This design was run with modified .lib files in place of the original ASAP7 PDK's. Gate delays, capacitances and power were changed (see the excerpt below), so these are not the results of the original ASAP7. The PDK's .lef, .gds and wire RC files are unchanged.

$ cat config.mk
export PLATFORM = asap7
export DESIGN_NAME = snake_control
export DESIGN_NICKNAME = d
export VERILOG_FILES = /design/src/rtl/snake_pkg.sv /design/src/rtl/snake_control_button_debounce.sv /design/src/rtl/snake_control.sv
export SDC_FILE = /design/constraint.sdc
export NUM_CORES = 1
export LEC_CHECK = 0
export BUFFER_PORTS_ARGS = -buffer_cell BUFx2_ASAP7_75t_R
export CAP_MARGIN = 15
export CORE_MARGIN = 2
export CORE_UTILIZATION = 45
export CORNER = TC
export DETAILED_ROUTE_END_ITERATION = 8
export GPL_TIMING_DRIVEN = 1
export PLACE_DENSITY_LB_ADDON = 0.1
export SLEW_MARGIN = 20
export SYNTH_ARGS = -nofsm -noshare
export SYNTH_HDL_FRONTEND = slang
export SYNTH_SLANG_ARGS = --single-unit
export TC_NLDM_LIB_FILES = /design/modified/asap7sc7p5t_AO_RVT_TT_nldm_211120.lib /design/modified/asap7sc7p5t_INVBUF_RVT_TT_nldm_220122.lib /design/modified/asap7sc7p5t_OA_RVT_TT_nldm_211120.lib /design/modified/asap7sc7p5t_SIMPLE_RVT_TT_nldm_211120.lib /design/modified/asap7sc7p5t_SEQ_RVT_TT_nldm_220123.lib
$ cat constraint.sdc
# times in ps, capacitances in fF
create_clock -name clk -period 300 [get_ports clk]
set_clock_uncertainty 20 [all_clocks]
set_input_delay 30 -clock clk [delete_from_list [all_inputs] [get_ports clk]]
set_output_delay 30 -clock clk [all_outputs]
set_load 10 [all_outputs]
$ cat src/rtl/snake_pkg.sv
// Shared constants for the snake game: direction, game state and collision codes.
// The drawing and collision blocks import the same package so the encodings agree.
package snake_pkg;

  typedef enum logic [2:0] {
    DIR_IDLE  = 3'd0,
    DIR_UP    = 3'd1,
    DIR_DOWN  = 3'd2,
    DIR_LEFT  = 3'd3,
    DIR_RIGHT = 3'd4
  } dir_t;

  typedef enum logic [1:0] {
    GS_START     = 2'b00,
    GS_PLAY      = 2'b01,
    GS_GAME_OVER = 2'b11
  } game_state_t;

  typedef enum logic [1:0] {
    COL_NONE  = 2'b00,
    COL_WALL  = 2'b01,
    COL_APPLE = 2'b10,
    COL_SELF  = 2'b11
  } collision_t;

  // Button indices into the debounced press vector.
  localparam int NUM_BUTTONS = 5;
  localparam int BTN_UP      = 0;
  localparam int BTN_DOWN    = 1;
  localparam int BTN_LEFT    = 2;
  localparam int BTN_RIGHT   = 3;
  localparam int BTN_START   = 4;

  // True when a and b point in exactly opposite directions.
  function automatic logic is_opposite(input dir_t a, input dir_t b);
    return ((a == DIR_UP)    && (b == DIR_DOWN))  ||
           ((a == DIR_DOWN)  && (b == DIR_UP))    ||
           ((a == DIR_LEFT)  && (b == DIR_RIGHT)) ||
           ((a == DIR_RIGHT) && (b == DIR_LEFT));
  endfunction

endpackage

$ cat src/rtl/snake_control_button_debounce.sv
// One button conditioner: 2-FF synchroniser, stable-level counter and a
// single-cycle press pulse on each accepted rising level.
module button_debounce #(
  parameter logic [15:0] DEBOUNCE_CYCLES = 16'd50000
) (
  input  logic clk,
  input  logic reset,
  input  logic btn,
  output logic press
);

  logic [1:0]  sync_reg;
  logic [15:0] count_reg;
  logic        level_reg;
  logic        press_reg;

  // Bring the raw asynchronous button into the clk domain.
  always_ff @(posedge clk) begin
    if (reset) sync_reg <= 2'b00;
    else       sync_reg <= {sync_reg[0], btn};
  end

  // Accept a new level only after DEBOUNCE_CYCLES consecutive differing samples;
  // the press pulse is registered on the same edge the level flips to 1.
  always_ff @(posedge clk) begin
    if (reset) begin
      count_reg <= 16'd0;
      level_reg <= 1'b0;
      press_reg <= 1'b0;
    end else begin
      press_reg <= 1'b0;
      if (sync_reg[1] == level_reg) begin
        count_reg <= 16'd0;
      end else if (count_reg == DEBOUNCE_CYCLES - 16'd1) begin
        count_reg <= 16'd0;
        level_reg <= sync_reg[1];
        press_reg <= sync_reg[1];
      end else begin
        count_reg <= count_reg + 16'd1;
      end
    end
  end

  assign press = press_reg;

endmodule

$ cat src/rtl/snake_control.sv
// Game control for the snake: debounced buttons, game-state FSM, step timing
// from the frame tick, direction commit and apple score.
module snake_control
  import snake_pkg::*;
#(
  parameter logic [15:0] DEBOUNCE_CYCLES = 16'd50000,
  parameter logic [3:0]  FRAMES_PER_STEP = 4'd6,
  parameter logic [7:0]  GAMEOVER_FRAMES = 8'd120,
  parameter int          SCORE_BITS      = 8
) (
  input  logic                  clk,
  input  logic                  reset,
  input  logic                  btn_up,
  input  logic                  btn_down,
  input  logic                  btn_left,
  input  logic                  btn_right,
  input  logic                  btn_start,
  input  logic                  frame_tick,
  input  logic [1:0]            collision,
  output logic [2:0]            direction,
  output logic                  update,
  output logic [1:0]            game_state,
  output logic [SCORE_BITS-1:0] score
);

  localparam logic [SCORE_BITS-1:0] SCORE_MAX = {SCORE_BITS{1'b1}};

  logic [NUM_BUTTONS-1:0] btn_raw;
  logic [NUM_BUTTONS-1:0] btn_press;

  assign btn_raw = {btn_start, btn_right, btn_left, btn_down, btn_up};

  for (genvar gi = 0; gi < NUM_BUTTONS; gi++) begin : g_debounce
    button_debounce #(
      .DEBOUNCE_CYCLES(DEBOUNCE_CYCLES)
    ) u_debounce (
      .clk  (clk),
      .reset(reset),
      .btn  (btn_raw[gi]),
      .press(btn_press[gi])
    );
  end

  game_state_t           state_reg, state_next;
  dir_t                  direction_reg, direction_next;
  dir_t                  pending_dir_reg, pending_dir_next;
  dir_t                  press_dir;
  logic [3:0]            frame_cnt_reg, frame_cnt_next;
  logic [7:0]            hold_cnt_reg, hold_cnt_next;
  logic [SCORE_BITS-1:0] score_reg, score_next;
  logic                  update_reg, update_next;
  logic                  apple_prev_reg, apple_prev_next;
  logic                  apple_now;

  // Resolve simultaneous direction presses, UP highest priority.
  always_comb begin
    press_dir = DIR_IDLE;
    if      (btn_press[BTN_UP])    press_dir = DIR_UP;
    else if (btn_press[BTN_DOWN])  press_dir = DIR_DOWN;
    else if (btn_press[BTN_LEFT])  press_dir = DIR_LEFT;
    else if (btn_press[BTN_RIGHT]) press_dir = DIR_RIGHT;
  end

  assign apple_now = (collision == COL_APPLE);

  // Next-state and datapath: start/play/game-over sequencing, step timing and scoring.
  always_comb begin
    state_next       = state_reg;
    direction_next   = direction_reg;
    pending_dir_next = pending_dir_reg;
    frame_cnt_next   = frame_cnt_reg;
    hold_cnt_next    = hold_cnt_reg;
    score_next       = score_reg;
    update_next      = 1'b0;
    apple_prev_next  = 1'b0;
    case (state_reg)
      GS_START: begin
        direction_next = DIR_IDLE;
        if (btn_press[BTN_START]) begin
          state_next       = GS_PLAY;
          score_next       = '0;
          frame_cnt_next   = 4'd0;
          pending_dir_next = DIR_IDLE;
        end
      end
      GS_PLAY: begin
        // A reversal would drive the snake into itself, so it is dropped.
        if ((press_dir != DIR_IDLE) &&
            ((direction_reg == DIR_IDLE) || !is_opposite(press_dir, direction_reg)))
          pending_dir_next = press_dir;
        apple_prev_next = apple_now;
        if (apple_now && !apple_prev_reg && (score_reg != SCORE_MAX))
          score_next = score_reg + SCORE_BITS'(1);
        if ((collision == COL_WALL) || (collision == COL_SELF)) begin
          state_next     = GS_GAME_OVER;
          direction_next = DIR_IDLE;
          hold_cnt_next  = 8'd0;
        end else if (frame_tick) begin
          if (frame_cnt_reg == FRAMES_PER_STEP - 4'd1) begin
            frame_cnt_next = 4'd0;
            update_next    = 1'b1;
            direction_next = pending_dir_reg;
          end else begin
            frame_cnt_next = frame_cnt_reg + 4'd1;
          end
        end
      end
      GS_GAME_OVER: begin
        direction_next = DIR_IDLE;
        if (frame_tick) begin
          if (hold_cnt_reg == GAMEOVER_FRAMES - 8'd1) begin
            state_next    = GS_START;
            hold_cnt_next = 8'd0;
          end else begin
            hold_cnt_next = hold_cnt_reg + 8'd1;
          end
        end
      end
      default: begin
        state_next     = GS_START;
        direction_next = DIR_IDLE;
      end
    endcase
  end

  // Game-state register.
  always_ff @(posedge clk) begin
    if (reset) state_reg <= GS_START;
    else       state_reg <= state_next;
  end

  // Datapath registers: direction, pending press, counters, score and strobe.
  always_ff @(posedge clk) begin
    if (reset) begin
      direction_reg   <= DIR_IDLE;
      pending_dir_reg <= DIR_IDLE;
      frame_cnt_reg   <= 4'd0;
      hold_cnt_reg    <= 8'd0;
      score_reg       <= '0;
      update_reg      <= 1'b0;
      apple_prev_reg  <= 1'b0;
    end else begin
      direction_reg   <= direction_next;
      pending_dir_reg <= pending_dir_next;
      frame_cnt_reg   <= frame_cnt_next;
      hold_cnt_reg    <= hold_cnt_next;
      score_reg       <= score_next;
      update_reg      <= update_next;
      apple_prev_reg  <= apple_prev_next;
    end
  end

  assign direction  = direction_reg;
  assign update     = update_reg;
  assign game_state = state_reg;
  assign score      = score_reg;

endmodule

$ cat asap7_excerpts/config.mk
# Excerpt of asap7/config.mk
# A value set with ?= is a default, which the design's own settings replace.
export DONT_USE_CELLS          = *x1p*_ASAP7* *xp*_ASAP7*
export DONT_USE_CELLS          += SDF* ICG*
export PLACE_DENSITY ?= 0.60
export MIN_ROUTING_LAYER       ?= M2
export MIN_CLK_ROUTING_LAYER   ?= M4
export MAX_ROUTING_LAYER       ?= M7
$ cat asap7_excerpts/tech.lef
# Excerpt of asap7/lef/asap7_tech_1x_201209.lef
LAYER M2
  TYPE ROUTING ;
  DIRECTION HORIZONTAL ;
  WIDTH 0.018 ;
  PITCH 0.045 0.036 ;
END M2
LAYER M3
  TYPE ROUTING ;
  DIRECTION VERTICAL ;
  PITCH 0.036 ;
  WIDTH 0.018 ;
END M3
LAYER M4
  TYPE ROUTING ;
  DIRECTION HORIZONTAL ;
  PITCH 0.048 ;
  WIDTH 0.024 ;
END M4
LAYER M5
  TYPE ROUTING ;
  DIRECTION VERTICAL ;
  PITCH 0.048 ;
  WIDTH 0.024 ;
END M5
LAYER M6
  TYPE ROUTING ;
  DIRECTION HORIZONTAL ;
  PITCH 0.064 ;
  WIDTH 0.032 ;
END M6
LAYER M7
  TYPE ROUTING ;
  DIRECTION VERTICAL ;
  PITCH 0.064 ;
  WIDTH 0.032 ;
  TYPE ROUTING ;
  DIRECTION VERTICAL ;
END M7
# Excerpt of asap7/lef/asap7sc7p5t_28_R_1x_220121a.lef
SITE asap7sc7p5t
  CLASS CORE ;
  SIZE 0.054 BY 0.270 ;
END asap7sc7p5t
$ cat asap7_excerpts/setRC.tcl
# Excerpt of asap7/setRC.tcl
# Resistance in kohm and capacitance in fF, per um of wire. Final timing uses extracted values instead.
set_layer_rc -layer M2 -resistance 4.62311E-02 -capacitance 1.84542E-01
set_layer_rc -layer M3 -resistance 3.63251E-02 -capacitance 1.53955E-01
set_layer_rc -layer M4 -resistance 2.03083E-02 -capacitance 1.89434E-01
set_layer_rc -layer M5 -resistance 1.93005E-02 -capacitance 1.71593E-01
set_layer_rc -layer M6 -resistance 1.18619E-02 -capacitance 1.76146E-01
set_layer_rc -layer M7 -resistance 1.25311E-02 -capacitance 1.47030E-01
set_wire_rc -signal -resistance 3.23151E-02 -capacitance 1.73323E-01
set_wire_rc -clock -resistance 5.13971E-02 -capacitance 1.44549E-01
$ cat asap7_excerpts/modified/cells.lib
/* modified .lib: these are not the original PDK's values */
/* Excerpt of the modified library that the flow read. It holds, for a selection of cell families,
   the type with the most total area after synthesis of run 1. Some cells of the worst setup path
   after synthesis of run 1 are included. Delay tables are given for some arcs of that path, cut to
   the rows and columns near its slews and loads. Of an arc's conditions, only those that set its
   delay on the path are kept. Further tables are examples, with their first few index points only.
   All files have the units and conditions of the first. Other cells, attributes and tables are
   omitted. */
/* /design/modified/asap7sc7p5t_AO_RVT_TT_nldm_211120.lib (modified) */
library (asap7sc7p5t_AO_RVT_TT_nldm_211120) {
  delay_model : table_lookup;
  capacitive_load_unit (1,ff);
  leakage_power_unit : "1pW";
  time_unit : "1ps";
  voltage_unit : "1V";
  nom_voltage : 0.7;
  lu_table_template (delay_template_7x7_x1) {
    variable_1 : input_net_transition;
    variable_2 : total_output_net_capacitance;
  }
  cell (AO221x1_ASAP7_75t_R) {
    area : 0.1458;
    leakage_power () {
      value : 80.0883;
    }
    pin (Y) {
      direction : output;
      function : "(A1 * A2) + (B1 * B2) + (C)";
      max_capacitance : 46.08;
      timing () {
        related_pin : "A1";
        timing_sense : positive_unate;
        timing_type : combinational;
        cell_rise (delay_template_7x7_x1) {
          index_1 ("5, 10");
          index_2 ("0.72, 1.44");
          values ( \
            "19.6167, 22.532", \
            "20.7205, 23.6333" \
          );
        }
      }
    }
    pin (A1) {
      direction : input;
      capacitance : 0.589888;
      rise_capacitance : 0.581151;
      fall_capacitance : 0.589888;
    }
    pin (A2) {
      direction : input;
      capacitance : 0.547007;
      rise_capacitance : 0.54424;
      fall_capacitance : 0.547007;
    }
    pin (B1) {
      direction : input;
      capacitance : 0.647295;
      rise_capacitance : 0.647056;
      fall_capacitance : 0.647295;
    }
    pin (B2) {
      direction : input;
      capacitance : 0.606193;
      rise_capacitance : 0.606193;
      fall_capacitance : 0.599256;
    }
    pin (C) {
      direction : input;
      capacitance : 0.602073;
      rise_capacitance : 0.594065;
      fall_capacitance : 0.602073;
    }
  }
}
/* /design/modified/asap7sc7p5t_INVBUF_RVT_TT_nldm_220122.lib (modified) */
library (asap7sc7p5t_INVBUF_RVT_TT_nldm_211120) {
  lu_table_template (delay_template_7x7_x1) {
    variable_1 : input_net_transition;
    variable_2 : total_output_net_capacitance;
  }
  cell (BUFx3_ASAP7_75t_R) {
    area : 0.08748;
    leakage_power () {
      value : 139.152;
    }
    pin (Y) {
      direction : output;
      function : "A";
      max_capacitance : 92.16;
      timing () {
        related_pin : "A";
        timing_sense : positive_unate;
        timing_type : combinational;
        cell_fall (delay_template_7x7_x1) {
          index_1 ("5, 10, 20");
          index_2 ("5.76, 11.52, 23.04");
          values ( \
            "31.4493, 40.6928, 58.3311", \
            "33.8098, 43.0847, 60.7341", \
            "38.8822, 47.9218, 65.5549" \
          );
        }
      }
    }
    pin (A) {
      direction : input;
      capacitance : 0.843651;
      rise_capacitance : 0.843651;
      fall_capacitance : 0.843618;
    }
  }
  cell (INVx1_ASAP7_75t_R) {
    area : 0.04374;
    leakage_power () {
      value : 41.9502;
    }
    pin (Y) {
      direction : output;
      function : "!A";
      max_capacitance : 46.08;
      timing () {
        related_pin : "A";
        timing_sense : negative_unate;
        timing_type : combinational;
        cell_rise (delay_template_7x7_x1) {
          index_1 ("5, 10, 20");
          index_2 ("0.72, 1.44");
          values ( \
            "6.21643, 8.85712", \
            "7.82942, 10.4543", \
            "10.4339, 13.7417" \
          );
        }
      }
    }
    pin (A) {
      direction : input;
      capacitance : 0.849301;
      rise_capacitance : 0.849301;
      fall_capacitance : 0.848916;
    }
  }
}
/* /design/modified/asap7sc7p5t_OA_RVT_TT_nldm_211120.lib (modified) */
library (asap7sc7p5t_OA_RVT_TT_nldm_211120) {
  lu_table_template (delay_template_7x7_x1) {
    variable_1 : input_net_transition;
    variable_2 : total_output_net_capacitance;
  }
  cell (OAI21x1_ASAP7_75t_R) {
    area : 0.11664;
    leakage_power () {
      value : 116.271;
    }
    pin (Y) {
      direction : output;
      function : "(!A1 * !A2) + (!B)";
      max_capacitance : 46.08;
      timing () {
        related_pin : "A1";
        timing_sense : negative_unate;
        timing_type : combinational;
        cell_rise (delay_template_7x7_x1) {
          index_1 ("5, 10");
          index_2 ("0.72, 1.44, 2.88");
          values ( \
            "11.0548, 14.1041, 20.1558", \
            "12.678, 15.7579, 21.8478" \
          );
        }
      }
    }
    pin (A1) {
      direction : input;
      capacitance : 1.10128;
      rise_capacitance : 1.10128;
      fall_capacitance : 1.08608;
    }
    pin (A2) {
      direction : input;
      capacitance : 0.942972;
      rise_capacitance : 0.942972;
      fall_capacitance : 0.942898;
    }
    pin (B) {
      direction : input;
      capacitance : 1.23818;
      rise_capacitance : 1.23606;
      fall_capacitance : 1.23818;
    }
  }
}
/* /design/modified/asap7sc7p5t_SIMPLE_RVT_TT_nldm_211120.lib (modified) */
library (asap7sc7p5t_SIMPLE_RVT_TT_nldm_211120) {
  lu_table_template (delay_template_7x7_x1) {
    variable_1 : input_net_transition;
    variable_2 : total_output_net_capacitance;
  }
  power_lut_template (power_template_7x7_x1) {
    variable_1 : input_transition_time;
    variable_2 : total_output_net_capacitance;
  }
  cell (AND2x2_ASAP7_75t_R) {
    area : 0.08748;
    pin (Y) {
      direction : output;
      function : "(A * B)";
      max_capacitance : 92.16;
      timing () {
        related_pin : "B";
        timing_sense : positive_unate;
        timing_type : combinational;
        cell_rise (delay_template_7x7_x1) {
          index_1 ("10, 20");
          index_2 ("1.44, 2.88");
          values ( \
            "24.8296, 29.0839", \
            "28.4263, 32.6493" \
          );
        }
      }
    }
    pin (A) {
      direction : input;
      capacitance : 0.66699;
      rise_capacitance : 0.66699;
      fall_capacitance : 0.648742;
    }
    pin (B) {
      direction : input;
      capacitance : 0.726324;
      rise_capacitance : 0.725914;
      fall_capacitance : 0.726324;
    }
  }
  cell (AND3x1_ASAP7_75t_R) {
    area : 0.08748;
    leakage_power () {
      value : 54.4104;
    }
    pin (Y) {
      direction : output;
      function : "(A * B * C)";
      max_capacitance : 46.08;
      internal_power () {
        related_pin : "C";
        rise_power (power_template_7x7_x1) {
          index_1 ("5, 10, 20");
          index_2 ("0.72, 1.44, 2.88");
          values ( \
            "0.144225, 0.150516, 0.157278", \
            "0.139482, 0.145485, 0.152288", \
            "0.13249, 0.137937, 0.141316" \
          );
        }
      }
    }
    pin (A) {
      direction : input;
      capacitance : 0.813862;
      rise_capacitance : 0.812961;
      fall_capacitance : 0.813862;
    }
    pin (B) {
      direction : input;
      capacitance : 0.763161;
      rise_capacitance : 0.763161;
      fall_capacitance : 0.746719;
    }
    pin (C) {
      direction : input;
      capacitance : 0.76216;
      rise_capacitance : 0.76216;
      fall_capacitance : 0.744202;
    }
  }
  cell (NAND2x1_ASAP7_75t_R) {
    area : 0.08748;
    leakage_power () {
      value : 50.1795;
    }
    pin (Y) {
      direction : output;
      function : "(!A) + (!B)";
      max_capacitance : 46.08;
      timing () {
        related_pin : "A";
        timing_sense : negative_unate;
        timing_type : combinational;
        cell_rise (delay_template_7x7_x1) {
          index_1 ("5, 10");
          index_2 ("0.72, 1.44, 2.88");
          values ( \
            "11.1035, 14.2752, 20.4614", \
            "12.939, 16.2148, 22.3803" \
          );
        }
      }
      internal_power () {
        related_pin : "B";
        rise_power (power_template_7x7_x1) {
          index_1 ("5, 10");
          index_2 ("0.72, 1.44");
          values ( \
            "0.329622, 0.342734", \
            "0.316654, 0.326927" \
          );
        }
      }
    }
    pin (A) {
      direction : input;
      capacitance : 1.109;
      rise_capacitance : 1.109;
      fall_capacitance : 1.06845;
    }
    pin (B) {
      direction : input;
      capacitance : 1.10917;
      rise_capacitance : 1.1075;
      fall_capacitance : 1.10917;
    }
  }
  cell (NOR2x1_ASAP7_75t_R) {
    area : 0.08748;
    leakage_power () {
      value : 43.4933;
    }
    pin (Y) {
      direction : output;
      function : "(!A * !B)";
      max_capacitance : 46.08;
      timing () {
        related_pin : "A";
        timing_sense : negative_unate;
        timing_type : combinational;
        cell_rise (delay_template_7x7_x1) {
          index_1 ("5, 10, 20");
          index_2 ("0.72, 1.44");
          values ( \
            "9.30614, 12.1194", \
            "10.8138, 13.6492", \
            "13.2076, 16.3627" \
          );
        }
      }
    }
    pin (A) {
      direction : input;
      capacitance : 1.24169;
      rise_capacitance : 1.19504;
      fall_capacitance : 1.24169;
    }
    pin (B) {
      direction : input;
      capacitance : 1.2613;
      rise_capacitance : 1.2613;
      fall_capacitance : 1.25824;
    }
  }
  cell (OR3x1_ASAP7_75t_R) {
    area : 0.08748;
    leakage_power () {
      value : 54.3326;
    }
    pin (Y) {
      direction : output;
      function : "(A) + (B) + (C)";
      max_capacitance : 46.08;
    }
    pin (A) {
      direction : input;
      capacitance : 0.668405;
      rise_capacitance : 0.668405;
      fall_capacitance : 0.666036;
    }
    pin (B) {
      direction : input;
      capacitance : 0.62496;
      rise_capacitance : 0.61217;
      fall_capacitance : 0.62496;
    }
    pin (C) {
      direction : input;
      capacitance : 0.625283;
      rise_capacitance : 0.611299;
      fall_capacitance : 0.625283;
    }
  }
  cell (OR4x1_ASAP7_75t_R) {
    area : 0.10206;
    pin (Y) {
      direction : output;
      function : "(A) + (B) + (C) + (D)";
      max_capacitance : 46.08;
      timing () {
        related_pin : "A";
        timing_sense : positive_unate;
        timing_type : combinational;
        cell_fall (delay_template_7x7_x1) {
          index_1 ("20, 40, 80");
          index_2 ("0.72, 1.44, 2.88");
          values ( \
            "28.2484, 31.5522, 36.8855", \
            "32.8918, 36.1722, 41.4638", \
            "39.9677, 43.3386, 48.9861" \
          );
        }
      }
    }
    pin (A) {
      direction : input;
      capacitance : 0.673678;
      rise_capacitance : 0.673678;
      fall_capacitance : 0.669523;
    }
    pin (B) {
      direction : input;
      capacitance : 0.623596;
      rise_capacitance : 0.611414;
      fall_capacitance : 0.623596;
    }
    pin (C) {
      direction : input;
      capacitance : 0.618988;
      rise_capacitance : 0.606843;
      fall_capacitance : 0.618988;
    }
    pin (D) {
      direction : input;
      capacitance : 0.640972;
      rise_capacitance : 0.626915;
      fall_capacitance : 0.640972;
    }
  }
  cell (XOR2x2_ASAP7_75t_R) {
    area : 0.16038;
    leakage_power () {
      value : 138.791;
    }
    pin (Y) {
      direction : output;
      function : "(A * !B) + (!A * B)";
      max_capacitance : 92.16;
      timing () {
        related_pin : "B";
        timing_sense : negative_unate;
        timing_type : combinational;
        when : "A";
        cell_rise (delay_template_7x7_x1) {
          index_1 ("20, 40, 80");
          index_2 ("1.44, 2.88");
          values ( \
            "46.0421, 50.666", \
            "53.2112, 57.9154", \
            "63.442, 68.0633" \
          );
        }
      }
    }
    pin (A) {
      direction : input;
      capacitance : 1.15105;
      rise_capacitance : 1.04893;
      fall_capacitance : 1.15105;
    }
    pin (B) {
      direction : input;
      capacitance : 1.21504;
      rise_capacitance : 1.21504;
      fall_capacitance : 1.20542;
    }
  }
}
/* /design/modified/asap7sc7p5t_SEQ_RVT_TT_nldm_220123.lib (modified) */
library (asap7sc7p5t_SEQ_RVT_TT_nldm_220123) {
  lu_table_template (delay_template_7x7) {
    variable_1 : input_net_transition;
    variable_2 : total_output_net_capacitance;
  }
  power_lut_template (passive_power_template_7x1) {
    variable_1 : input_transition_time;
  }
  cell (DFFHQNx1_ASAP7_75t_R) {
    area : 0.2916;
    leakage_power () {
      value : 149.329;
    }
    pin (QN) {
      direction : output;
      function : "IQN";
      max_capacitance : 46.08;
      timing () {
        related_pin : "CLK";
        timing_sense : non_unate;
        timing_type : rising_edge;
        cell_fall (delay_template_7x7) {
          index_1 ("5, 10");
          index_2 ("2.88, 5.76, 11.52");
          values ( \
            "50.6926, 61.3792, 79.1224", \
            "52.1875, 62.8744, 80.6132" \
          );
        }
      }
    }
    pin (CLK) {
      direction : input;
      capacitance : 0.512715;
      rise_capacitance : 0.512424;
      fall_capacitance : 0.512715;
      internal_power () {
        when : "(!D * !QN)";
        fall_power (passive_power_template_7x1) {
          index_1 ("5, 10");
          values ( \
            "0.694343, 0.69019" \
          );
        }
      }
    }
    pin (D) {
      direction : input;
      capacitance : 0.603528;
      rise_capacitance : 0.603528;
      fall_capacitance : 0.600162;
    }
    ff (IQN,IQNN) {
      clocked_on : "CLK";
      next_state : "!D";
    }
  }
}
(results with the modified .lib)
* Cells and area after synthesis of run 1, for the excerpt's cell types
Cells by type:
- DFFHQNx1 | count 130, total area 37.908 sq um
- AND3x1 | count 70, total area 6.124 sq um
- NAND2x1 | count 70, total area 6.124 sq um
- OR3x1 | count 38, total area 3.324 sq um
- AND2x2 | count 33, total area 2.887 sq um
- XOR2x2 | count 18, total area 2.887 sq um
- OAI21x1 | count 23, total area 2.683 sq um
- OR4x1 | count 26, total area 2.654 sq um
- INVx1 | count 48, total area 2.100 sq um
- NOR2x1 | count 22, total area 1.925 sq um
- BUFx3 | count 7, total area 0.612 sq um
- AO221x1 | count 4, total area 0.583 sq um
- types not in the excerpt (26) | count 123, total area 14.303 sq um
- all cells | count 612, total area 84.112 sq um

* Worst setup path after synthesis of run 1, arc by arc
No wires, ideal clock.
Launch: kind register to register, clock arrival at the launching flip-flop 0.0 ps
Arc by arc:
- DFFHQNx1 | timing arc CLK -> QN, edges rise -> fall, slew at the input 0.0 ps, fanout 5, load capacitance 4.22 fF, cell delay 54.2 ps, arrival at the output 54.2 ps
- OR4x1 | timing arc A -> Y, edges fall -> fall, slew at the input 37.4 ps, fanout 1, load capacitance 0.84 fF, cell delay 32.8 ps, arrival at the output 87.0 ps
- BUFx3 | timing arc A -> Y, edges fall -> fall, slew at the input 12.3 ps, fanout 9, load capacitance 6.60 fF, cell delay 36.3 ps, arrival at the output 123.3 ps
- OR4x1 | timing arc B -> Y, edges fall -> fall, slew at the input 26.9 ps, fanout 6, load capacitance 4.28 fF, cell delay 44.7 ps, arrival at the output 168.0 ps
- OR5x1 | timing arc E -> Y, edges fall -> fall, slew at the input 30.6 ps, fanout 2, load capacitance 1.95 fF, cell delay 46.4 ps, arrival at the output 214.4 ps
- XOR2x2 | timing arc B -> Y, edges fall -> rise, slew at the input 20.5 ps, fanout 1, load capacitance 0.73 fF, cell delay 43.9 ps, arrival at the output 258.3 ps
- AND2x2 | timing arc B -> Y, edges rise -> rise, slew at the input 11.8 ps, fanout 1, load capacitance 0.60 fF, cell delay 23.0 ps, arrival at the output 281.3 ps
At the end point: arrival 281.3 ps, data required time 262.8 ps, slack -18.5 ps

(results with the modified .lib)
==> impl_metrics.tcl, run 1 <==
set metrics [dict create \
    status "finished with violations" \
    violations "negative setup slack" \
    synth_comb_area_leader "simple AND/OR/NAND/NOR gates" \
    syn-num-nets 622 \
    clk_path_buf_depth 2 \
    required_ps 250 \
    grt_first_pass_wirelength_um 2247 \
    netlist_instances 612 \
    m4WireLength_um 57 \
    end_kind "output port" \
    critical_path_class "reg2out" \
    synth-simple-area-share 0.3657 \
    core_um2 183.7 \
    preCtsSetupSlack_ps 3.344 \
    ys_seq_area_frac 0.4507 \
    route.m3.wl_um 645 \
    grt_max_degree 17 \
    synth.distinct_cells 38 \
    rr_startpoint "game_state[0]$_SDFFE_PP0P_" \
    fill_cells 927 \
    cts.clk_slew.worst_paths_ps 23 \
    overflow 0 \
    switching_share 0.1823 \
    die_h_um 17.67 \
    fin_crit_ps 304.3 \
    synthAdderAreaFrac 0 \
    synthXorXnorAreaFrac 0.04992 \
    drive_gt1_frac 0.3976 \
    reg2reg_depth 5 \
    route.vias.total 5450 \
    hold_start "btn_left" \
    ant_nets 0 \
    cts_buffers 17 \
    fin_ws_ps -4.319 \
    r2r_slack_ps -3 \
    synth-seq-cells 130 \
    nNetsFinal 749 \
    p_int_w 0.001157 \
    wl_m2_um 600 \
    min_path_type "in2reg" \
    cts.sinks 130 \
    crit_arrival_ps 254 \
    period_share 1.014 \
    drtIter0Drc 97 \
    die_x_um 17.67 \
    hold_depth 6 \
    clkPwrFrac 0.525 \
    drc 0 \
    finalHoldViolCount 0 \
    die_area_um2 312.3 \
    syn2layout_area_growth_pct 21.96 \
    post-route-util 0.5584 \
    power.total_w 0.001415 \
    p_leak_nw 68.19 \
    crit_fanout 5 \
    numPortBuffers 23 \
    io_pins 24 \
    power.density_mw_per_mm2 13790 \
    drt-pass1-iter-count 4 \
    initial_core_util 0.4579 \
    power_frac_seq 0.441 \
    grt_setup_unrepaired "yes" \
    syn_area_per_cell_um2 0.1374 \
    synth_compound_area_frac 0.08580 \
    cap_viol_max_count 0 \
    std_cell_rows 50 \
    avgRoutedWirePerCell_um 1.561 \
    n_antenna_cell 0 \
    largest_register_ffs 80 \
    yosys_warnings 1 \
    dpl.hpwl_um 909.4 \
    setup_viol 2 \
    slew_headroom 0.6719 \
    grtUsageTotal 0.05218 \
    top_layer_used "M5" \
    crit_path_start_kind "flop" \
    syn_area_um2 84.11 \
    p_sw_w 0.0002580 \
    worst_slew_pin_slew_ps 105.0 \
    place.gp.congestion 0.5234 \
    min_to "g_debounce[2].u_debounce.sync_reg[0]$_SDFF_PP0_" \
    worstReg2RegEnd "hold_cnt_reg[4]$_SDFFE_PP0P_" \
    via_per_inst 6.397 \
    max_freq_ghz 3.286 \
    drt-total-wl_um 1330 \
    cts_tree "done" \
    maxSlewViolCount 0 \
    ir_drop_mv 5.006 \
    clock_latency_ps 136 \
    power.share.combinational 0.034 \
    htree_levels 4 \
    grt_pass1_vias 5166 \
    root_buffer "BUFx4" \
]
==> critical path: stages (launching register included) <==
cell	delay (ps)
DFFHQNx2	66
INVx4	18
BUFx12f	32
==> synth_stat cells, drive strengths merged <==
| library cell | number | area share |
|---|---|---|
| NOR2 | 23 | 0.025 |
| AO21 | 4 | 0.0042 |
| OAI21 | 23 | 0.032 |
| OR4 | 26 | 0.032 |
| BUF | 18 | 0.022 |
| AOI21 | 4 | 0.0055 |
| OR5 | 12 | 0.017 |
| NAND3 | 1 | 0.0019 |
| XOR2 | 18 | 0.034 |
| OA21 | 14 | 0.017 |
| AND3 | 78 | 0.084 |
| OA211 | 10 | 0.014 |
| NAND2 | 70 | 0.073 |
| OR2 | 25 | 0.026 |
| XNOR2 | 8 | 0.016 |
| AND2 | 37 | 0.041 |
| AND5 | 2 | 0.0049 |
| AO221 | 4 | 0.0069 |
| AOI211 | 1 | 0.0021 |
| AND4 | 13 | 0.016 |
| INV | 49 | 0.026 |
| AO31 | 1 | 0.0028 |
| DFFHQN | 130 | 0.45 |
| NOR3 | 2 | 0.0069 |
| OR3 | 38 | 0.040 |
| AO22 | 1 | 0.0016 |
==> power by group through the flow <==
stage	Clock [W]	Sequential [W]	Combinational, W
global route	0.000771	0.000623	0.0000506
floorplan	0	0.000651	0.0000264
global placement	0	0.000650	0.0000342
detailed placement	0	0.000650	0.0000341
finish	0.000743	0.000623	0.0000483
CTS	0.000754	0.000623	0.0000464
==> how the worst max path moves through the flow <==
stage	startpoint	end	slack, ps	cells after the start
after detailed placement	g_debounce[4].u_debounce.count_reg[5]$_SDFF_PP0_	g_debounce[4].u_debounce.count_reg[15]$_SDFF_PP0_	3	5
after global routing	game_state[0]$_SDFFE_PP0P_	game_state[0]	-15	2
after floorplan	g_debounce[4].u_debounce.count_reg[0]$_SDFF_PP0_	g_debounce[4].u_debounce.count_reg[15]$_SDFF_PP0_	-17	6
final	game_state[0]$_SDFFE_PP0P_	game_state[0]	-4	2
after CTS	game_state[0]$_SDFFE_PP0P_	game_state[0]	-16	2
after global placement	g_debounce[4].u_debounce.count_reg[5]$_SDFF_PP0_	g_debounce[4].u_debounce.count_reg[15]$_SDFF_PP0_	6	5
==> area by class of cell <==
type | count | area [um^2] | area share
Clock buffer | 29 | 5.336 | 0.05202
Multi-Input combinational cell | 417 | 42.65 | 0.4157
Timing Repair Buffer | 123 | 11.12 | 0.1084
Clock inverter | 3 | 0.2187 | 0.002132
Timing Repair inverter | 1 | 0.05832 | 0.0005685
Tap cell | 100 | 2.916 | 0.02843
Sequential cell | 130 | 37.95 | 0.3700
Inverter | 49 | 2.333 | 0.02274
==> per-stage QoR <==
step / hold slack [ps] / instance area (um^2) / instances / TNS [ps]
3_3_place_gp: 24.39 / 90.89 / 760 / 0
3_5_place_dp: 24.67 / 90.89 / 760 / 0
6_report: 6.004 / 102.6 / 852 / -7.369
2_1_floorplan: 20.43 / 84.62 / 612 / -166.1
5_1_grt: 2.613 / 102.6 / 852 / -56.84
4_1_cts: 1.084 / 101.1 / 838 / -33.17
==> placed cells by master, fill, tap and decap left out, types with 4 or more instances in the layout <==
| cell | instances |
|---|---|
| DFFHQNx1 | 127 |
| NAND2x1 | 70 |
| AND3x1 | 70 |
| BUFx3 | 62 |
| BUFx2 | 46 |
| INVx1 | 38 |
| OR3x1 | 38 |
| AND2x2 | 33 |
| OR2x2 | 25 |
| OR4x1 | 23 |
| OAI21x1 | 23 |
| NOR2x1 | 21 |
| BUFx6f | 20 |
| XOR2x2 | 18 |
| BUFx10 | 16 |
| OA21x2 | 14 |
| AND4x1 | 12 |
| OR5x1 | 12 |
| INVx2 | 11 |
| OA211x2 | 10 |
| AND3x2 | 7 |
| XNOR2x2 | 6 |
| AO21x1 | 4 |
| AO221x1 | 4 |
| AOI21x1 | 4 |
| AND2x4 | 4 |
| BUFx8 | 4 |
==> routing by layer <==
metal  global-route usage  up-vias
M6                      0        0
M2                 0.1199     2921
M4                0.01646       32
M5                0.01745        0
M7                      0        -
M1                      -     2355
M3                 0.1006      142
==> timing repair <==
action | 4_1_cts | 5_1_grt
setup buffers | 13 | 11
endpoints found under the hold margin | 84 | 0
hold buffers | 36 | 0
gates cloned | 0 | 3
gates resized for setup | 48 | 11
pin swaps | 0 | 7
endpoints found under the setup margin | 14 | 21
==> kinds of logic (layout without fill, tap and decap cells) <==
logic type      count (synthesis)  count (layout)
simple gates                  327             329
compound gates                 62              62
flops                         130             130
buf+inv                        67             205
xor+xnor                       26              26
Power figures use the tool's default switching activity.
==> run 2: changes to the inputs <==
==> constraint.sdc (replaced) <==
# times in ps, capacitances in fF
create_clock -name clk -period 270 [get_ports clk]
set_clock_uncertainty 20 [all_clocks]
set_input_delay 27 -clock clk [delete_from_list [all_inputs] [get_ports clk]]
set_output_delay 27 -clock clk [all_outputs]
set_load 10 [all_outputs]
(results with the modified .lib)
==> run 2 against run 1 <==
Effect of this change:
- the flow still finishes with violations (negative setup slack)
- setup slack got worse by 35 ps
- first-iteration DRC count increased by 12%
- global-route usage increased by 0.55 points
- clock power increased by 5.8%
- register-to-register slack got worse by 18 ps
- critical endpoint is now score[0]
- largest cell class unchanged
- largest power group unchanged
- highest routed layer unchanged
==> impl_metrics.tcl, run 2 (synthesis gave the netlist of run 1 again) <==
set metrics [dict create \
    avgRoutedWirePerCell_um 1.576 \
    final_cell_mix "DFFHQNx1, BUFx3, AND3x1, NAND2x1, BUFx2" \
    route.vias.total 5906 \
    end_kind "output port" \
    place.gp.congestion 0.5432 \
    stdcell_area_um2 111.5 \
    mostFrequentLayoutCell "DFFHQNx1" \
    cts_buffers 17 \
    root_buffer "BUFx4" \
    grt_max_degree 17 \
    cts.clk_slew.worst_paths_ps 23 \
    fill_cells 939 \
    crit_arrival_ps 262 \
    finalHoldViolCount 0 \
    drt-pass1-iter-count 4 \
    period_share 1.145 \
    numPortBuffers 23 \
    fin_ws_ps -39.27 \
    std_cell_rows 50 \
    dp_cells 828 \
    drt-total-wl_um 1467 \
    grt_first_pass_wirelength_um 2480 \
    power.total_w 0.001540 \
    io_pins 24 \
    largest_register_ffs 80 \
    maxSlewViolCount 0 \
    die_area_um2 312.3 \
    grt-busiest-layer "M3" \
    preCtsSetupSlack_ps -18.37 \
    worst_slew_pin_slew_ps 104.2 \
    n_antenna_cell 0 \
    stdcell_count 931 \
    clock_latency_ps 136 \
    drc 0 \
    core_um2 183.7 \
    dpl.hpwl_um 1030 \
    route.m3.wl_um 774 \
    initial_core_util 0.4579 \
    drive_gt1_frac 0.4633 \
    cts.sinks 130 \
    cap_viol_max_count 0 \
    grt_use_m2 0.1188 \
    gr-usage-m4 0.01683 \
    fin_tns_setup_ps -556.1 \
    drtIter0Drc 109 \
    slowest_delay_ps 54 \
    ir_drop_mv 5.235 \
    grt_setup_unrepaired "yes" \
    htree_levels 4 \
    die_x_um 17.67 \
    p_leak_nw 81.98 \
    via_per_inst 6.344 \
    slowest_stage "DFFHQNx1" \
    nNetsFinal 828 \
    grt_pass1_vias 5784 \
    crit_path_start_kind "flop" \
    m4WireLength_um 66 \
    critical_path_class "reg2out" \
    setup_viol 57 \
    power.density_mw_per_mm2 13820 \
    fin_crit_ps 309.3 \
    overflow 0 \
    post_dp_cell_area_um2 97.50 \
    min_path_type "in2reg" \
    status "finished with violations" \
    slew_headroom 0.6742 \
    grtUsagem3 0.1259 \
    grtUsageTotal 0.05767 \
    syn2layout_area_growth_pct 32.54 \
    violations "negative setup slack" \
    max_freq_ghz 3.233 \
    crit_chain "BUFx6f > INVx4 > BUFx12f" \
    wl_m2_um 601 \
    clk_path_buf_depth 2 \
    required_ps 223 \
    ant_nets 0 \
    crit_fanout 2 \
    cts_tree "done" \
    die_h_um 17.67 \
]
run 2: routing by layer:
metal	part of all wire	up-vias
M3	0.53	175
M2	0.41	3185
M6	0	0
M1	-	2515
M4	0.045	31
M7	0	-
M5	0.016	0
run 2: timing repair:
| action | 4_1_cts | 5_1_grt |
|---|---|---|
| hold buffers | 37 | 1 |
| setup buffers | 22 | 12 |
| hold endpoints to repair | 101 | 1 |
| setup endpoints to repair | 86 | 97 |
| cloned | 5 | 0 |
| gates resized for setup | 73 | 14 |
| pin swaps | 42 | 37 |
run 2: cell type report:
cell class	count	area [um^2]	share of cell area
clock inverters	4	0.2916	0.002616
repair buffers	200	19.00	0.1704
flip-flops and latches	130	37.95	0.3404
well taps	100	2.916	0.02616
inverters	49	2.420	0.02171
multi-input cells	420	43.92	0.3939
clock buffers	28	4.986	0.04473
run 2: worst paths after layout:
path                                                    from                                              end  slack [ps]  cells after the start
max                                    score[0]$_SDFFE_PP0P_                                         score[0]         -39                      3
min                                                   btn_up  g_debounce[0].u_debounce.sync_reg[0]$_SDFF_PP0_           7                      6
max reg2reg                       game_state[1]$_SDFFE_PP0P_                    frame_cnt_reg[3]$_SDFFE_PP0P_         -21                      6
min reg2reg  g_debounce[0].u_debounce.sync_reg[0]$_SDFF_PP0_  g_debounce[0].u_debounce.sync_reg[1]$_SDFF_PP0_          19                      1
run 2: where the power goes:
part	leakage, nW	switching [W]	internal, W	total, W
combinational	58.2	0.0000278	0.0000342	0.0000621
clock	5.18	0.000256	0.000530	0.000786
sequential	18.6	0.00000301	0.000689	0.000692
total	82.0	0.000286	0.00125	0.00154
run 2: through the flow:
step / utilization / hold WS, ps
after floorplan: - / 17.43
after global placement: 0.5307 / 24.22
after detailed placement: 0.5307 / 24.21
after CTS: 0.5988 / 0.2611
after global routing: 0.6068 / 1.306
final: 0.6068 / 6.855
run 2: worst max-delay path, delay by kind of cell, from the launching register on:
family,cells,cell delay (ps)
flops,1,54
buf+inv,3,71
==> run 3: changes to the inputs <==
--- a/config.mk
+++ b/config.mk
@@ -13,6 +13,7 @@
 export DETAILED_ROUTE_END_ITERATION = 8
 export GPL_TIMING_DRIVEN = 1
 export PLACE_DENSITY_LB_ADDON = 0.1
+export SETUP_SLACK_MARGIN = 30.0
 export SLEW_MARGIN = 20
 export SYNTH_ARGS = -nofsm -noshare
 export SYNTH_HDL_FRONTEND = slang
(results with the modified .lib)
==> run 3 against run 2 <==
Effect of this change:
- the flow still finishes with violations (negative setup slack)
- via count fell by 0.76%
- critical path depth stayed put
- sequential cell count stayed put
- first-iteration DRC count shrank 25%
- count of clock-buffer cells in the layout increased by 1
- setup slack worse by 4.7 ps
- cell count up 0.86%
- utilization rose by 0.59 points
- die area stayed put
- non-clock buffer count increased by 9
- sequential power about the same
- total power is 2.1% lower
- largest power group unchanged
==> impl_metrics.tcl, run 3 (synthesis gave the netlist of run 1 again) <==
set metrics [dict create \
    status "finished with violations" \
    violations "negative setup slack" \
    clk_path_buf_depth 2 \
    root_buffer "BUFx4" \
    drt-total-wl_um 1497 \
    clkPwrFrac 0.498 \
    drc 0 \
    ir_drop_mv 4.522 \
    largest_register_ffs 80 \
    crit_chain "BUFx3 > INVx2 > BUFx6f" \
    switching_share 0.1811 \
    crit_path_start_kind "flop" \
    maxSlewViolCount 0 \
    slowest_stage "DFFHQNx1" \
    io_pins 24 \
    cts.sinks 130 \
    max_freq_ghz 3.185 \
    cts_tree "done" \
    route.vias.total 5861 \
    grt_setup_unrepaired "yes" \
    power_frac_seq 0.459 \
    numPortBuffers 23 \
    fin_ws_ps -44.00 \
    nNetsFinal 837 \
    clock_latency_ps 136 \
    end_kind "output port" \
    post_dp_cell_area_um2 97.31 \
    grt_pass1_vias 5885 \
    drt-pass1-iter-count 3 \
    std_cell_rows 50 \
    initial_core_util 0.4579 \
    power.density_mw_per_mm2 13390 \
    die_area_um2 312.3 \
    drive_gt1_frac 0.4708 \
    grtUsageTotal 0.06028 \
    worst_slew_pin_slew_ps 104.2 \
    mostFrequentLayoutCell "BUFx3" \
    critical_path_class "reg2out" \
    fin_crit_ps 314.0 \
    cts.clk_slew.worst_paths_ps 24 \
    required_ps 223 \
    cap_viol_max_count 0 \
    whs_ps 5.881 \
    crit_arrival_ps 267 \
    avgRoutedWirePerCell_um 1.594 \
    final_cell_mix "BUFx3, DFFHQNx1, AND3x1, NAND2x1, BUFx2" \
    stdcell_area_um2 112.6 \
    cts_buffers 17 \
    htree_levels 4 \
    grt_max_degree 17 \
    slowest_delay_ps 51 \
    dpl.hpwl_um 1007 \
    grt_first_pass_wirelength_um 2575 \
    power.share.combinational 0.042 \
    min_path_type "in2reg" \
    p_leak_nw 83.95 \
    path_delay_family "buffers and inverters" \
    period_share 1.163 \
    setup_viol 63 \
    via_per_inst 6.242 \
    n_antenna_cell 0 \
    syn2layout_area_growth_pct 33.82 \
    core_um2 183.7 \
    path_buf_inv 3 \
    overflow 0 \
    p_int_w 0.001234 \
    crit_fanout 2 \
    die_h_um 17.67 \
    slew_headroom 0.6743 \
    drtIter0Drc 82 \
    finalHoldViolCount 0 \
    p_sw_w 0.0002730 \
    place.gp.congestion 0.5164 \
    ant_nets 0 \
    die_x_um 17.67 \
]
## run 3: layout make-up
type                            instances  area (um^2)
Timing Repair Buffer                  209        19.96
Multi-Input combinational cell        420        44.25
Clock buffer                           29        4.870
Sequential cell                       130        37.95
Fill cell                             913        71.15
Tap cell                              100        2.916
Clock inverter                          2       0.1458
Inverter                               49        2.464
## run 3: power by group through the flow
stage,Combinational [W],Clock (W),Sequential (W)
floorplan,0.0000304,0,0.000723
global placement,0.0000435,0,0.000722
detailed placement,0.0000436,0,0.000722
CTS,0.0000640,0.000760,0.000692
global route,0.0000665,0.000779,0.000692
finish,0.0000640,0.000751,0.000692
## run 3: what timing repair did
action / in CTS / in global routing
pin swaps: 60 / 17
hold buffers: 36 / 0
setup endpoints to repair: 120 / 127
cloned: 5 / 0
endpoints found under the hold margin: 99 / 0
setup buffers: 35 / 10
gates resized for setup: 82 / 6
## run 3: final timing paths
| check | cells after the start | to | slack (ps) | startpoint |
|---|---|---|---|---|
| min | 6 | g_debounce[1].u_debounce.sync_reg[0]$_SDFF_PP0_ | 6 | btn_down |
| max reg2reg | 6 | hold_cnt_reg[4]$_SDFFE_PP0P_ | -42 | game_state[1]$_SDFFE_PP0P_ |
| min reg2reg | 1 | g_debounce[3].u_debounce.sync_reg[1]$_SDFF_PP0_ | 21 | g_debounce[3].u_debounce.sync_reg[0]$_SDFF_PP0_ |
| max | 3 | score[4] | -44 | score[4]$_SDFFE_PP0P_ |
## run 3: per-stage QoR
stage | setup TNS, ps | std cells | util | setup slack (ps) | total power (W)
after floorplan | -1440 | 612 | - | -46.72 | 0.0007535
after global placement | -101.7 | 823 | 0.5297 | -11.89 | 0.0007651
after detailed placement | -171.4 | 823 | 0.5297 | -13.60 | 0.0007652
after CTS | -896.6 | 930 | 0.6077 | -48.42 | 0.001516
after global routing | -1538 | 939 | 0.6127 | -55.42 | 0.001538
final | -981.9 | 939 | 0.6127 | -44.00 | 0.001507
## run 3: tightest hold or removal path: stages
cell and delay, ps:
BUFx2 21, BUFx2 25, BUFx2 26, BUFx2 26
AND2x2 22, BUFx2 25
## run 3: routing by layer
layer | GRT usage | vias to the layer above | share of wire | wire length [um]
M1 | - | 2532 | - | -
M2 | 0.1284 | 3146 | 0.41 | 621
M3 | 0.1297 | 150 | 0.53 | 796
M4 | 0.01585 | 33 | 0.036 | 54
M5 | 0.01669 | 0 | 0.017 | 25
M6 | 0 | 0 | 0 | 0
M7 | 0 | - | 0 | 0
